**src/rtl/fp_add_pipe.sv**
```systemverilog
// Three-stage pipelined IEEE-754 adder/subtractor with valid/ready handshake,
// round-to-nearest-even, subnormal/Inf/NaN handling and per-result exception flags.
module fp_add_pipe #(
    parameter int EXP_W = 5,
    parameter int MAN_W = 10,
    parameter int TAG_W = 4,
    localparam int FP_W = 1 + EXP_W + MAN_W
) (
    input  logic             clk,
    input  logic             rst,
    input  logic             in_valid,
    output logic             in_ready,
    input  logic [FP_W-1:0]  in_a,
    input  logic [FP_W-1:0]  in_b,
    input  logic             in_sub,
    input  logic [TAG_W-1:0] in_tag,
    output logic             out_valid,
    input  logic             out_ready,
    output logic [FP_W-1:0]  out_res,
    output logic [TAG_W-1:0] out_tag,
    output logic             out_ovf,
    output logic             out_inv,
    output logic             out_inx
);
    localparam int SW  = MAN_W + 4;
    localparam int LZW = $clog2(SW + 1);
    localparam int EW1 = EXP_W + 1;
    localparam logic [FP_W-1:0] QNAN = {1'b0, {EXP_W{1'b1}}, 1'b1, {(MAN_W-1){1'b0}}};

    logic adv;
    assign adv      = ~out_valid | out_ready;
    assign in_ready = adv;

    // ---------------- S1: unpack, order by magnitude, align ----------------
    logic             sa, sb, nan_a, nan_b, inf_a, inf_b, a_big;
    logic [EXP_W-1:0] xa, xb, ea, eb, l_exp, s_exp, d;
    logic [MAN_W:0]   ma, mb, l_sig, s_sig;
    logic             l_sgn, s_sgn;
    logic [2*SW-1:0]  sh_full;
    logic [SW-1:0]    al_small;
    logic             spc, spc_inv;
    logic [FP_W-1:0]  spc_res;

    always_comb begin
        sa    = in_a[FP_W-1];
        sb    = in_b[FP_W-1] ^ in_sub;
        xa    = in_a[FP_W-2:MAN_W];
        xb    = in_b[FP_W-2:MAN_W];
        ea    = (xa == '0) ? EXP_W'(1) : xa;
        eb    = (xb == '0) ? EXP_W'(1) : xb;
        ma    = {xa != '0, in_a[MAN_W-1:0]};
        mb    = {xb != '0, in_b[MAN_W-1:0]};
        nan_a = (xa == '1) && (in_a[MAN_W-1:0] != '0);
        nan_b = (xb == '1) && (in_b[MAN_W-1:0] != '0);
        inf_a = (xa == '1) && (in_a[MAN_W-1:0] == '0);
        inf_b = (xb == '1) && (in_b[MAN_W-1:0] == '0);
        a_big = {ea, ma} >= {eb, mb};
        if (a_big) begin
            l_sgn = sa; l_exp = ea; l_sig = ma;
            s_sgn = sb; s_exp = eb; s_sig = mb;
        end else begin
            l_sgn = sb; l_exp = eb; l_sig = mb;
            s_sgn = sa; s_exp = ea; s_sig = ma;
        end
        d = l_exp - s_exp;
        // Shift into a double-width window so every dropped bit folds into sticky.
        sh_full = {s_sig, 3'b000, {SW{1'b0}}} >> d;
        if (32'(d) >= 32'(MAN_W + 3))
            al_small = {{(SW-1){1'b0}}, |s_sig};
        else
            al_small = sh_full[2*SW-1:SW] | {{(SW-1){1'b0}}, |sh_full[SW-1:0]};

        spc     = 1'b1;
        spc_inv = 1'b0;
        spc_res = QNAN;
        if (nan_a | nan_b)
            spc_inv = 1'b1;
        else if (inf_a & inf_b & (sa != sb))
            spc_inv = 1'b1;
        else if (inf_a)
            spc_res = {sa, {EXP_W{1'b1}}, {MAN_W{1'b0}}};
        else if (inf_b)
            spc_res = {sb, {EXP_W{1'b1}}, {MAN_W{1'b0}}};
        else
            spc = 1'b0;
    end

    logic             s1_valid, s1_sgn, s1_sub, s1_spc, s1_inv;
    logic [EXP_W-1:0] s1_exp;
    logic [SW-1:0]    s1_big, s1_small;
    logic [FP_W-1:0]  s1_spc_res;
    logic [TAG_W-1:0] s1_tag;

    always_ff @(posedge clk or posedge rst) begin
        if (rst) begin
            s1_valid   <= 1'b0;
            s1_sgn     <= 1'b0;
            s1_sub     <= 1'b0;
            s1_spc     <= 1'b0;
            s1_inv     <= 1'b0;
            s1_exp     <= '0;
            s1_big     <= '0;
            s1_small   <= '0;
            s1_spc_res <= '0;
            s1_tag     <= '0;
        end else if (adv) begin
            s1_valid   <= in_valid;
            s1_sgn     <= l_sgn;
            s1_sub     <= l_sgn ^ s_sgn;
            s1_spc     <= spc;
            s1_inv     <= spc_inv;
            s1_exp     <= l_exp;
            s1_big     <= {l_sig, 3'b000};
            s1_small   <= al_small;
            s1_spc_res <= spc_res;
            s1_tag     <= in_tag;
        end
    end

    // ---------------- S2: significand add/sub, leading-zero count ----------------
    logic [SW:0]    sum;
    logic [LZW-1:0] lzc;
    logic           z_sgn;

    always_comb begin
        sum = s1_sub ? ({1'b0, s1_big} - {1'b0, s1_small})
                     : ({1'b0, s1_big} + {1'b0, s1_small});
        lzc = LZW'(SW);
        for (int unsigned i = 0; i < SW; i++)
            if (sum[i]) lzc = LZW'(SW - 1 - i);
        // Exact cancellation gives +0; only (-0)+(-0) keeps the negative sign.
        z_sgn = (sum == '0) ? (s1_sgn & ~s1_sub) : s1_sgn;
    end

    logic             s2_valid, s2_sgn, s2_spc, s2_inv;
    logic [EXP_W-1:0] s2_exp;
    logic [SW:0]      s2_sum;
    logic [LZW-1:0]   s2_lzc;
    logic [FP_W-1:0]  s2_spc_res;
    logic [TAG_W-1:0] s2_tag;

    always_ff @(posedge clk or posedge rst) begin
        if (rst) begin
            s2_valid   <= 1'b0;
            s2_sgn     <= 1'b0;
            s2_spc     <= 1'b0;
            s2_inv     <= 1'b0;
            s2_exp     <= '0;
            s2_sum     <= '0;
            s2_lzc     <= '0;
            s2_spc_res <= '0;
            s2_tag     <= '0;
        end else if (adv) begin
            s2_valid   <= s1_valid;
            s2_sgn     <= z_sgn;
            s2_spc     <= s1_spc;
            s2_inv     <= s1_inv;
            s2_exp     <= s1_exp;
            s2_sum     <= sum;
            s2_lzc     <= lzc;
            s2_spc_res <= s1_spc_res;
            s2_tag     <= s1_tag;
        end
    end

    // ---------------- S3: normalise, round, pack, flags ----------------
    logic [SW-1:0]    m;
    logic [EW1-1:0]   e, e_fld;
    logic [EXP_W-1:0] max_sh;
    int unsigned      sh;
    logic             up, inx, ovf;
    logic [MAN_W+1:0] rnd;
    logic [FP_W-1:0]  res;
    logic [2:0]       flg;

    always_comb begin
        max_sh = s2_exp - EXP_W'(1);
        sh     = 0;
        if (s2_sum[SW]) begin
            m = s2_sum[SW:1] | {{(SW-1){1'b0}}, s2_sum[0]};
            e = {1'b0, s2_exp} + EW1'(1);
        end else begin
            // Left shift stops at exponent 1; anything left unnormalised is subnormal.
            sh = (32'(s2_lzc) < 32'(max_sh)) ? 32'(s2_lzc) : 32'(max_sh);
            m  = s2_sum[SW-1:0] << sh;
            e  = {1'b0, s2_exp} - EW1'(sh);
        end
        up    = m[2] & (m[1] | m[0] | m[3]);
        inx   = |m[2:0];
        rnd   = {1'b0, m[SW-1:3]} + (MAN_W+2)'(up);
        e_fld = (rnd[MAN_W+1] | rnd[MAN_W]) ? e + EW1'(rnd[MAN_W+1]) : '0;
        ovf   = e_fld >= EW1'({EXP_W{1'b1}});
        if (s2_spc) begin
            res = s2_spc_res;
            flg = {1'b0, s2_inv, 1'b0};
        end else if (ovf) begin
            res = {s2_sgn, {EXP_W{1'b1}}, {MAN_W{1'b0}}};
            flg = 3'b101;
        end else begin
            res = {s2_sgn, e_fld[EXP_W-1:0], rnd[MAN_W-1:0]};
            flg = {2'b00, inx};
        end
    end

    always_ff @(posedge clk or posedge rst) begin
        if (rst) begin
            out_valid <= 1'b0;
            out_res   <= '0;
            out_tag   <= '0;
            out_ovf   <= 1'b0;
            out_inv   <= 1'b0;
            out_inx   <= 1'b0;
        end else if (adv) begin
            out_valid <= s2_valid;
            out_res   <= res;
            out_tag   <= s2_tag;
            {out_ovf, out_inv, out_inx} <= flg;
        end
    end
endmodule

```
**config.mk**
```make
export PLATFORM = ihp-sg13g2
export DESIGN_NAME = fp_add_pipe
export DESIGN_NICKNAME = d
export VERILOG_FILES = /design/src/rtl/fp_add_pipe.sv
export SDC_FILE = /design/constraint.sdc
export NUM_CORES = 1
export LEC_CHECK = 0
export BUFFER_PORTS_ARGS = -buffer_cell sg13g2_buf_4
export CAP_MARGIN = 20
export CORE_UTILIZATION = 55
export DETAILED_ROUTE_END_ITERATION = 10
export PLACE_DENSITY_LB_ADDON = 0.08
export SLEW_MARGIN = 20
export SYNTH_ARGS = -nofsm -noshare
export SYNTH_HDL_FRONTEND = slang
export SYNTH_SLANG_ARGS = --single-unit
```
**constraint.sdc**
```tcl
create_clock -name clk -period 3.6 [get_ports clk]
set_input_delay 0.54 -clock clk [delete_from_list [all_inputs] [get_ports clk]]
set_output_delay 0.54 -clock clk [all_outputs]
set_load 0.05 [all_outputs]
```
# Word level (Yosys, flattened, before mapping)
# Cells that the tools add are included.
# word_totals
regBits	127
in_bits	41
out_inout_bits	25
word_cells	116
# op_classes
n_addsub	8
order_cmp	4
n_eq_ne	3
n_shift	2
mux	43
n_bitwise	15
n_reduce_logical	16
# ops
cell	n
$mux W16	5
$mux W4	13
$mux W15	2
$mux W14	2
$or A14 B1 Y14	2
$shr A28 B5 Y28	1
$mux W5	5
$mux W11	2
$logic_not A10 Y1	2
$reduce_bool A10 Y1	2
$ge A16 B16 Y1	1
$add A14 B14 Y15	1
$logic_not A15 Y1	1
$sub A14 B14 Y15	1
$reduce_or A14 Y1	1
$shl A14 B5 Y14	1
$add A11 B1 Y12	1
$mux W6	2
$reduce_or A11 Y1	1
$eq A5 B5 Y1 const B	2
$logic_not A5 Y1	2
$reduce_bool A5 Y1	2
$mux W1	9
$add A5 B1 Y6 const B	1
other kinds (16)	29

# Logic depth before layout (Yosys ltp)
# Gate-level depths: netlist of run 1.
# logic_depth
word_depth	16
depth_mapped	22

# Worst setup path after synthesis of run 1
# Ideal clock, no wire load.
# synth_path
path_kind	input to register
from	input in_a[13]
to	register s1_small[0]
setup_ps	121
arrival_time_ps	2579
required_ps	3479
path_slack_ps	900
cell_stages	15
cell_sequence	buf_1 -> or4_1 -> or2_1 -> o21ai_1 -> nand4_1 -> a21o_1 -> buf_1 -> nand2_1 -> buf_1 -> mux4_1 -> mux2_1 -> o21ai_1 -> and4_1 -> a221oi_1 -> or3_1
# synth_between
elab_chain_len	9
elab_cells_between_ends	14
classes_between	add/sub (1); order compare (2); shift (1); mux (5); bitwise (1); reduce/logical (4)
# synth_lines
item	line	rtl
start: declaration	13	input logic [FP_W-1:0] in_a,
$logic_not A5 Y1	49	ea = (xa == '0) ? EXP_W'(1) : xa;
$mux W5	49	
$ge A16 B16 Y1	57	a_big = {ea, ma} >= {eb, mb};
$mux W5	58	if (a_big) begin
$sub A5 B5 Y5	65	d = l_exp - s_exp;
$shr A28 B5 Y28	67	sh_full = {s_sig, 3'b000, {SW{1'b0}}} >> d;
$reduce_or A14 Y1	71	al_small = sh_full[2*SW-1:SW] | {{(SW-1){1'b0}}, |sh_full[SW-1:0]};
$or A14 B1 Y14	71	
$mux W14 *	68	if (32'(d) >= 32'(MAN_W + 3))
end signal: assignment	114	s1_small <= al_small;
end: declaration	90	logic [SW-1:0] s1_big, s1_small;
# Every way passes the cells marked *; elsewhere a longest branch is shown, timed or not.
# A chain may end at the register's enable or synchronous reset.

# Worst setup path after layout of run 1
# layout_path
from	register s2_exp[1]
to	register out_res[4]
# layout_between
elab_chain_len	14
elab_cells_between_ends	18
classes_between	add/sub (5); order compare (2); shift (1); mux (6); bitwise (4)
# layout_lines
item	line	rtl
start: declaration	136	logic [EXP_W-1:0] s2_exp;
start signal: assignment	158	s2_exp <= s1_exp;
$sub A5 B1 Y5	177	max_sh = s2_exp - EXP_W'(1);
$lt A4 B5 Y1	184	sh = (32'(s2_lzc) < 32'(max_sh)) ? 32'(s2_lzc) : 32'(max_sh);
$mux W5	184	
$shl A14 B5 Y14	185	m = s2_sum[SW-1:0] << sh;
$mux W14	179	if (s2_sum[SW]) begin
$or A1 B1 Y1 (2 in a row)	188	up = m[2] & (m[1] | m[0] | m[3]);
$and A1 B1 Y1	188	
$add A11 B1 Y12	190	rnd = {1'b0, m[SW-1:3]} + (MAN_W+2)'(up);
$add A6 B1 Y6 / $or A1 B1 Y1 (equally long branches)	191	e_fld = (rnd[MAN_W+1] | rnd[MAN_W]) ? e + EW1'(rnd[MAN_W+1]) : '0;
$mux W6	191	
$ge A6 B5 Y1	192	ovf = e_fld >= EW1'({EXP_W{1'b1}});
$mux W15 *	196	end else if (ovf) begin
$mux W16 *	193	if (s2_spc) begin
end signal: assignment	215	out_res <= res;
end: declaration	19	output logic [FP_W-1:0] out_res,
# Marks and branches as above.

==> run_results.csv, run 1 <==
group,metric,value,unit
timing,hold_violations,0,
die,start_util,56.0,%
worst_setup_path,cp-end-kind,"flip-flop",
global_route,antenna_found_initial,0,
synthesis,synth_top_area_share,30.2,%
drt,first_pass_iters,5,
synthesis,syn-instance-count,1246,
synthesis,synth_xor_area_share,3.90,%
cts,cts_made_buffers,17,
synthesis,synthSimpleGateAreaFrac,25.0,%
drt,drc,0,
place,pre_cts_ws,269,ps
timing,tns,0,ps
timing,rsz0062_at_grt,"no",
drt,drtIter0Drc,538,
synthesis,ys_seq_area_share,30.2,%
power_and_ir_drop,ir_worst_vdd,0.0147,V
synthesis,synth_comb_area_leader,"simple AND/OR/NAND/NOR gates",
die,taps,0,
power_and_ir_drop,p_leak,802,nW
die,die-area,43100,µm²
synthesis,synth_compound_area_share,21.4,%
place,gp_congestion,0.591,
drt,vias,9026,
timing,fin_crit,3420,ps
finish,nets,1356,
finish,antennaDiodeCount,0,
die,io_pins,66,
die,rows,45,
synthesis,synth.distinct_cells,31,
place,placed_cells,1294,
worst_setup_path,crit_buf_inv,3,
synthesis,synth_top_area_cell,"dfrbpq_1",
global_route,grt_max_degree,17,
synthesis,syn_area,16400,µm²
synthesis,synth_nets,1287,
global_route,grt_usage,10.9,%
timing,finalHoldWorstSlack,280,ps
hold_path,hp-class,"reg -> reg",
timing,slew_headroom,81.4,%
worst_setup_path,cpLargestDelayFamily,"compound AO/OA/AOI/OAI gates",
worst_setup_path,cp_max_fo,8,
worst_setup_path,critical_path_class,"reg -> reg",
cts,h-tree-depth,4,
synthesis,ys.flop_type,"dfrbpq_1",
finish,drive_above_1_share,6.65,%
drt,routed_wl,34800,µm
timing,drv_fanout,1,
worst_setup_path,worstSetupPathDepth,16,
synthesis,syn_avg_cell_area,13.1,µm²
cts,clockRootBuffer,"buf_8",
cts,clkSinkCount,101,
synthesis,synth_area_leaders,"dfrbpq_1 (30%), o21ai_1 (8.6%), mux2_1 (6.4%), nand2_1 (6.1%), a21oi_1 (5.1%)",
synthesis,yosysWarnings,1,
die,core_area,29200,µm²
cts,cts_tree,"done",
timing,fmax,293,MHz
die,die_w,208,µm
worst_setup_path,reg2reg_from,"s2_exp[1]",
die,die_h,208,µm
worst_setup_path,timing.rr.end,"out_res[4]",
worst_setup_path,slowest_delay,350,ps
worst_setup_path,cp.required,3770,ps
worst_setup_path,startpoint,"s2_exp[1]",
power_and_ir_drop,p_total,0.00651,W
worst_setup_path,arrival,3590,ps
synthesis,yosysMostFrequentCell,"o21ai_1",
drt,ant_nets,0,
worst_setup_path,critPathSlowestCell,"a221oi_1",
cts,clk_latency,300,ps
run,maxCapViolCount,0,
synthesis,yosys-top-cells-count,"o21ai_1 (156), nand2_1 (137), dfrbpq_1 (101)",
worst_setup_path,cp-start-kind,"flip-flop",
cts,clkTransAtPathRegs,30,ps
worst_setup_path,cp_cell_sequence,"nor3_2, xnor2_1, a221oi_1, buf_1, o21ai_1, buf_1, a221oi_1, a22oi_1, a22oi_1, and4_1, and4_1, nand4_1, a22oi_1, nand3_1, buf_1, o21ai_1",
timing,setup_viol_count_final,0,
global_route,grt_pass1_vias,8995,
drt,avgViaCountPerCell,6.82,
worst_setup_path,r2r_cells,16,
timing,postLayoutSetupSlackWorst,181,ps
synthesis,synthMuxAreaShare,10.6,%
worst_setup_path,r2r_slack,180,ps
power_and_ir_drop,power.density,363,nW/µm²
global_route,grt_pass1_wl,55700,µm
timing,worst_pin_slew,466,ps
timing,skew,8.07,ps
place,hpwl,27900,µm
synthesis,ys_ff_latch,101,
global_route,gr-total-overflow,0,
cts,cts.path.max_buffers,2,
timing,post-route-period-util,95.0,%
status,status,"complete, but fails checks",
finish,final_cell_count_no_fill,1324,
worst_setup_path,endpoint,"out_res[4]",
status,violations,"max-fanout violations",
finish,area_growth,9.42,%
drt,wire_per_inst,26.3,µm
place,io_buffer_count,65,
timing,finalMaxSlewViolations,0,
==> cell usage in the layout (no fill, tap or decap), types with 18 or more instances in the layout <==
master,synthesis,final
o21ai_1,156,156
nand2_1,137,137
buf_1,99,109
dfrbpq_1,101,101
a21oi_1,92,92
nor2_1,85,85
inv_1,73,84
buf_4,6,66
mux2_1,58,58
nand3_1,48,48
a22oi_1,42,42
a21o_1,38,38
nand2b_1,35,35
xnor2_1,30,30
nor3_1,29,29
and2_1,29,29
nor2b_1,28,28
a221oi_1,22,22
nand4_1,19,19
or2_1,18,18
mux4_1,18,18
==> sequential cells by signal, indices dropped and copies added (netlist names), 3 cells and up <==
| signal | flops |
|---|---|
| out_res | 16 |
| s2_sum | 15 |
| s1_small | 14 |
| s1_big | 11 |
| s1_exp | 5 |
| s2_exp | 5 |
| out_tag | 4 |
| s1_tag | 4 |
| s2_lzc | 4 |
| s2_tag | 4 |
| s1_spc_res | 3 |
| s2_spc_res | 3 |
==> worst register-to-register path, delay by kind of cell, from the launching register on <==
kind | cells | stage delay, ps
AOI/OAI and AO/OA | 7 | 1310
buffers and inverters | 3 | 530
xor gates and xnor gates | 1 | 200
and+or+nand+nor | 5 | 1030
DFF | 1 | 230
==> metrics by stage <==
stage,util (%),instance area (µm²)
floorplan,-,16400
global placement,58.5,17100
detailed placement,58.5,17100
CTS,61.2,17900
global route,61.3,17900
finish,61.3,17900
==> worst min-delay path by stage <==
stage,start,to,cells after the start
floorplan,s1_exp[2],s2_exp[2],2
global placement,s1_exp[4],s2_exp[4],2
detailed placement,s1_exp[4],s2_exp[4],2
CTS,s1_exp[4],s2_exp[4],2
global route,out_res[2],out_res[2],2
finish,s1_exp[4],s2_exp[4],2
==> power by group <==
part / internal [W] / total (W) / switching [W]
Sequential: 0.00201 / 0.00226 / 0.000245
Clock: 0.000674 / 0.00101 / 0.000337
Combinational: 0.00133 / 0.00324 / 0.00191
Total: 0.00402 / 0.00651 / 0.00249
==> cell families after synthesis <==
logic type | after synthesis
and+or+nand+nor | 474
DFF | 101
AOI/OAI and AO/OA | 350
xor gates and xnor gates | 44
buffers and inverters | 201
muxes | 76
==> timing repair <==
action | 4_1_cts | 5_1_grt
hold buffers | 0 | 0
resized for setup | 0 | 0
setup endpoints to repair | 0 | 8
hold endpoints to repair | 0 | 0
setup buffers | 0 | 2
==> layer usage <==
metal	wire (µm)	vias up	share of wire [%]	track usage, %
Metal5	53	-	0.15	0
Metal1	-	4566	-	-
Metal2	16100	4139	46	24.5
Metal3	17100	313	49	19.3
Metal4	1540	8	4.4	0.207
==> layout make-up <==
type	count	area [µm²]
fillers	1606	11300
multi-input cells	944	9990
flip-flops and latches	101	4950
repair buffers	178	1780
clock buffers	17	749
inverters	73	397
clock inverters	11	59.9
(Power assumes the default switching activity.)
==> run 2, diff against run 1 <==
--- a/config.mk
+++ b/config.mk
@@ -10,7 +10,9 @@
 export CORE_UTILIZATION = 55
 export DETAILED_ROUTE_END_ITERATION = 10
 export PLACE_DENSITY_LB_ADDON = 0.08
+export REMOVE_ABC_BUFFERS = 1
 export SLEW_MARGIN = 20
 export SYNTH_ARGS = -nofsm -noshare
 export SYNTH_HDL_FRONTEND = slang
 export SYNTH_SLANG_ARGS = --single-unit
+export TNS_END_PERCENT = 10
==> run 2 against run 1 <==
  * The run still ends with max-fanout violations unresolved
  * Utilization down 0.056 points
  * Clock power about the same
  * Wire length is 0.70% higher
  * Fmax increased by 0.96%
  * Via count is 0.76% higher
  * Total power down 0.22%
  * Die area unchanged
  * Critical path depth unchanged
==> run_results.csv, run 2 (synthesis results as in run 1) <==
group,metric,value,unit
status,status,"complete, but fails checks",
status,violations,"max-fanout violations",
place,gp_congestion,0.527,
drt,wire_per_inst,26.5,µm
cts,cts_tree,"done",
timing,fin_crit,3390,ps
global_route,grt_pass1_wl,55700,µm
finish,antennaDiodeCount,0,
die,start_util,56.0,%
cts,holdBufCountCts,0,
place,io_buffer_count,65,
place,hpwl,28200,µm
cts,cts.path.max_buffers,2,
drt,vias,9095,
die,die-area,43100,µm²
run,maxCapViolCount,0,
cts,clkSinkCount,101,
timing,rsz0062_at_grt,"no",
timing,slew_headroom,82.2,%
timing,hold_violations,0,
die,die_h,208,µm
cts,clockRootBuffer,"buf_8",
timing,finalMaxSlewViolations,0,
global_route,grt_max_degree,17,
power_and_ir_drop,ir_worst_vdd,0.00915,V
place,pre_cts_ws,246,ps
cts,clk_latency,310,ps
hold_path,hp-class,"reg -> reg",
global_route,antenna_found_initial,0,
worst_setup_path,slowest_delay,310,ps
die,io_pins,66,
finish,nets,1353,
global_route,grt_pass1_vias,8787,
power_and_ir_drop,power.density,363,nW/µm²
worst_setup_path,cp_max_fo,8,
cts,cts_made_buffers,17,
hold_path,hold_depth,2,
finish,final_common_cell,"o21ai_1",
timing,skew,16.3,ps
worst_setup_path,r2r_cells,16,
timing,postLayoutSetupSlackWorst,214,ps
worst_setup_path,cp_cell_sequence,"nor3_2, xnor2_1, a221oi_1, o21ai_1, buf_1, buf_1, nand3_1, nand3_1, nand4_1, a22oi_1, and4_1, nand4_1, a22oi_1, nand3_1, buf_1, o21ai_1",
finish,largest_reg_flops,16,
finish,drive_above_1_share,6.89,%
worst_setup_path,cp.required,3780,ps
finish,final_cell_mix,"o21ai_1 (156), nand2_1 (137), buf_1 (103)",
timing,worst_pin_slew,446,ps
finish,top_regs,"out_res x16, s2_sum x15, s1_small x14",
worst_setup_path,critPathSlowestCell,"and4_1",
die,rows,45,
timing,post-route-period-util,94.1,%
worst_setup_path,reg2reg_from,"s2_exp[1]",
worst_setup_path,critical_path_class,"reg -> reg",
drt,drc,0,
cts,h-tree-depth,4,
worst_setup_path,r2r_slack,210,ps
finish,n_fill_cell,1648,
drt,first_pass_iters,4,
global_route,grt_usage,11.0,%
drt,avgViaCountPerCell,6.88,
worst_setup_path,cp-start-kind,"flip-flop",
worst_setup_path,cp-end-kind,"flip-flop",
finish,area_growth,9.32,%
die,die_w,208,µm
finish,final_cell_count_no_fill,1321,
place,placed_cells,1289,
global_route,gr-total-overflow,0,
place,dpl_cell_area,17100,µm²
cts,clkTransAtPathRegs,30,ps
timing,drv_fanout,1,
worst_setup_path,timing.rr.end,"out_res[1]",
hold_path,min-delay-start,"out_res[4]",
hold_path,hold_end,"out_res[4]",
drt,ant_nets,0,
die,core_area,29200,µm²
drt,drtIter0Drc,872,
die,taps,0,
finish,final_area,17900,µm²
finish,regMostFlops,"out_res",
timing,fmax,295,MHz
timing,tns,0,ps
timing,setup_viol_count_final,0,
power_and_ir_drop,p_leak,798,nW
worst_setup_path,arrival,3560,ps
drt,routed_wl,35000,µm
## run 2: how the worst max path moves through the flow
stage	slack (ps)	to	start	cells past startpoint
6_report	210	out_res[1]	s2_exp[1]	16
5_1_grt	20	out_res[2]	s2_exp[1]	16
4_1_cts	220	out_res[1]	s2_exp[1]	17
3_5_place_dp	250	out_res[1]	s2_exp[1]	17
3_3_place_gp	330	out_res[4]	s2_exp[1]	17
2_1_floorplan	-1170	s1_small[10]	out_ready	6
## run 2: final cells by class
| class | count | area (µm²) | area share [%] |
|---|---|---|---|
| sequential | 101 | 4950 | 27.6 |
| clock inverter | 11 | 59.9 | 0.334 |
| timing repair buffer | 175 | 1760 | 9.83 |
| multi-input combinational | 944 | 9990 | 55.8 |
| clock buffer | 17 | 749 | 4.19 |
| inverter | 73 | 397 | 2.22 |
## run 2: where the power goes
part | switching (W) | internal, W
combinational | 0.00190 | 0.00134
clock | 0.000338 | 0.000674
sequential | 0.000234 | 0.00201
total | 0.00248 | 0.00402
## run 2: what timing repair did
item / in CTS / in global routing
endpoints found under the setup margin: 0 / 6
resized for setup: 0 / 0
setup buffers: 0 / 4
## run 2: per-stage QoR
step / util, % / hold slack, ps / total power [W]
6_report: 61.2 / 286 / 0.00650
5_1_grt: 61.2 / 296 / 0.00689
4_1_cts: 61.1 / 286 / 0.00646
3_5_place_dp: 58.4 / 277 / 0.00543
3_3_place_gp: 58.4 / 272 / 0.00541
2_1_floorplan: - / 262 / 0.00453
## run 2: routing by layer
metal | GRT usage, % | wire, µm
Metal2 | 28.4 | 18100
Metal3 | 16.1 | 14500
Metal4 | 0.774 | 2360
Metal5 | 0 | 0
## run 2: critical path, delay by kind of cell (launching register included)
family	cells	cell delay (ps)
compound gates	5	990
xor+xnor	1	240
buf+inv	3	580
flops	1	230
simple gates	7	1240
==> run 3, diff against run 2 <==
--- a/config.mk
+++ b/config.mk
@@ -7,7 +7,8 @@
 export LEC_CHECK = 0
 export BUFFER_PORTS_ARGS = -buffer_cell sg13g2_buf_4
 export CAP_MARGIN = 20
-export CORE_UTILIZATION = 55
+export CORE_UTILIZATION = 60
+export CTS_CLUSTER_DIAMETER = 40
 export DETAILED_ROUTE_END_ITERATION = 10
 export PLACE_DENSITY_LB_ADDON = 0.08
 export REMOVE_ABC_BUFFERS = 1
==> run 3 against run 2 <==
  * The run still ends with max-fanout violations unresolved
  * Die area down 7.0%
  * Setup slack better by 25 ps
  * Final cell count up 0.61%
  * Fmax up 0.76%
  * Wire length down 1.9%
  * Critical path type unchanged
  * Critical endpoint unchanged
  * Largest cell class unchanged
==> run_results.csv, run 3 (synthesis results as in run 1) <==
group,metric,value,unit
cts,cts_made_buffers,17,
global_route,grt_max_degree,17,
hold_path,hold_depth,2,
status,violations,"max-fanout violations",
worst_setup_path,slowest_delay,280,ps
drt,routed_wl,34400,µm
power_and_ir_drop,pwr-share-clk,15.4,%
cts,clkSinkCount,101,
die,start_util,61.2,%
cts,clockRootBuffer,"buf_8",
drt,wl_metal3,14700,µm
global_route,grt_pass1_wl,54400,µm
finish,regMostFlops,"out_res",
timing,slew_headroom,81.1,%
timing,setup_viol_count_final,0,
die,die-area,40100,µm²
finish,top_regs,"out_res x16, s2_sum x15, s1_small x14",
worst_setup_path,worstSetupPathDepth,16,
cts,clk_latency,300,ps
global_route,antenna_found_initial,0,
finish,largest_reg_flops,16,
worst_setup_path,r2r_cells,16,
worst_setup_path,cp-end-kind,"flip-flop",
finish,antennaDiodeCount,0,
drt,top_layer,"Metal5",
worst_setup_path,arrival,3530,ps
global_route,grt_usage,11.4,%
power_and_ir_drop,p_total,0.00649,W
die,die_w,200,µm
drt,drtIter0Drc,719,
finish,area_growth,9.63,%
timing,rsz0062_at_grt,"no",
place,hpwl,27600,µm
cts,cts.path.max_buffers,2,
place,pre_cts_ws,210,ps
die,die_h,200,µm
worst_setup_path,cp_max_fo,8,
worst_setup_path,cp_cell_sequence,"nor3_2, xnor2_1, a221oi_1, buf_1, o21ai_1, buf_1, and4_1, o21ai_1, nand4_1, and4_1, and4_1, nand4_1, a22oi_1, nand3_1, buf_1, o21ai_1",
cts,clkTransAtPathRegs,30,ps
status,status,"complete, but fails checks",
hold_path,hp-class,"reg -> reg",
timing,finalHoldWorstSlack,280,ps
finish,final_common_cell,"o21ai_1",
global_route,gr-total-overflow,0,
worst_setup_path,critPathSlowestCell,"and4_1",
timing,post-route-period-util,93.4,%
timing,fin_crit,3360,ps
worst_setup_path,cp.required,3770,ps
run,maxCapViolCount,0,
timing,finalMaxSlewViolations,0,
worst_setup_path,critical_path_class,"reg -> reg",
finish,final_cell_mix,"o21ai_1 (156), nand2_1 (136), buf_1 (114)",
cts,h-tree-depth,4,
drt,drc,0,
timing,hold_violations,0,
timing,postLayoutSetupSlackWorst,239,ps
drt,wl_metal2,17300,µm
power_and_ir_drop,pwr-share-seq,34.6,%
power_and_ir_drop,swShare,38.0,%
cts,cts_tree,"done",
worst_setup_path,r2r_slack,240,ps
worst_setup_path,crit_buf_inv,3,
drt,ant_nets,0,
worst_setup_path,cp-start-kind,"flip-flop",
timing,worst_pin_slew,473,ps
power_and_ir_drop,ir_worst_vdd,0.0105,V
global_route,grt_pass1_vias,8732,
drt,wl_metal4,2360,µm
place,gp_congestion,0.528,
timing,fmax,298,MHz
worst_setup_path,cpLargestDelayFamily,"simple AND/OR/NAND/NOR gates",
die,taps,0,
power_and_ir_drop,p_sw,0.00247,W
power_and_ir_drop,power.density,362,nW/µm²
drt,wire_per_inst,25.9,µm
drt,vias,9111,
die,core_area,26800,µm²
die,io_pins,66,
finish,nets,1361,
power_and_ir_drop,p_leak,647,nW
timing,skew,8.04,ps
place,io_buffer_count,65,
timing,drv_fanout,1,
die,rows,43,
power_and_ir_drop,internal_power,0.00402,W
finish,fin_util,67.1,%
power_and_ir_drop,p_comb_share,50.0,%
finish,drive_above_1_share,6.70,%
drt,first_pass_iters,5,
drt,avgViaCountPerCell,6.86,
run 3: layout make-up:
type / instances / area, µm²
clock buffer: 17 / 749
inverter: 73 / 397
multi-input combinational: 944 / 9990
sequential: 101 / 4950
fill: 1414 / 8810
timing repair buffer: 183 / 1810
clock inverter: 11 / 59.9
run 3: power by group through the flow:
stage	combinational [W]	sequential (W)	clock (W)
after floorplan	0.00211	0.00242	0
after global placement	0.00313	0.00225	0
after detailed placement	0.00316	0.00225	0
after CTS	0.00318	0.00224	0.00101
after global routing	0.00354	0.00228	0.00105
final	0.00324	0.00225	0.000998
run 3: tightest hold or removal path: stages, from the launching register on:
cell and delay [ps]:
dfrbpq_1 170, nand2_1 30, o21ai_1 40
run 3: metal layers:
layer	GRT usage (%)	vias to the layer above
Metal5	0	-
Metal4	0.631	8
Metal3	17.2	371
Metal2	29.0	4144
Metal1	-	4588
run 3: worst paths after layout:
kind | start | endpoint
worst max-delay path | s2_exp[0] | out_res[1]
worst min-delay path | s2_sum[2] | s2_sum[2]
worst max register to register | s2_exp[0] | out_res[1]
worst min register to register | s2_sum[2] | s2_sum[2]
max in group asynchronous | rst | s2_exp[3]
min in group asynchronous | rst | out_tag[3]
run 3: timing repair:
| action | 4_1_cts | 5_1_grt |
|---|---|---|
| endpoints found under the hold margin | 0 | 0 |
| hold buffers | 0 | 0 |
| setup endpoints to repair | 0 | 7 |
| setup buffers | 0 | 7 |
| gates resized for setup | 0 | 2 |
run 3: per-stage QoR:
stage          instances  cell area, µm²  TNS (ps)
2_1_floorplan       1118           15300    -51530
3_3_place_gp        1294           17100         0
3_5_place_dp        1294           17100         0
4_1_cts             1322           17900         0
5_1_grt             1329           18000         0
6_report            1329           18000         0
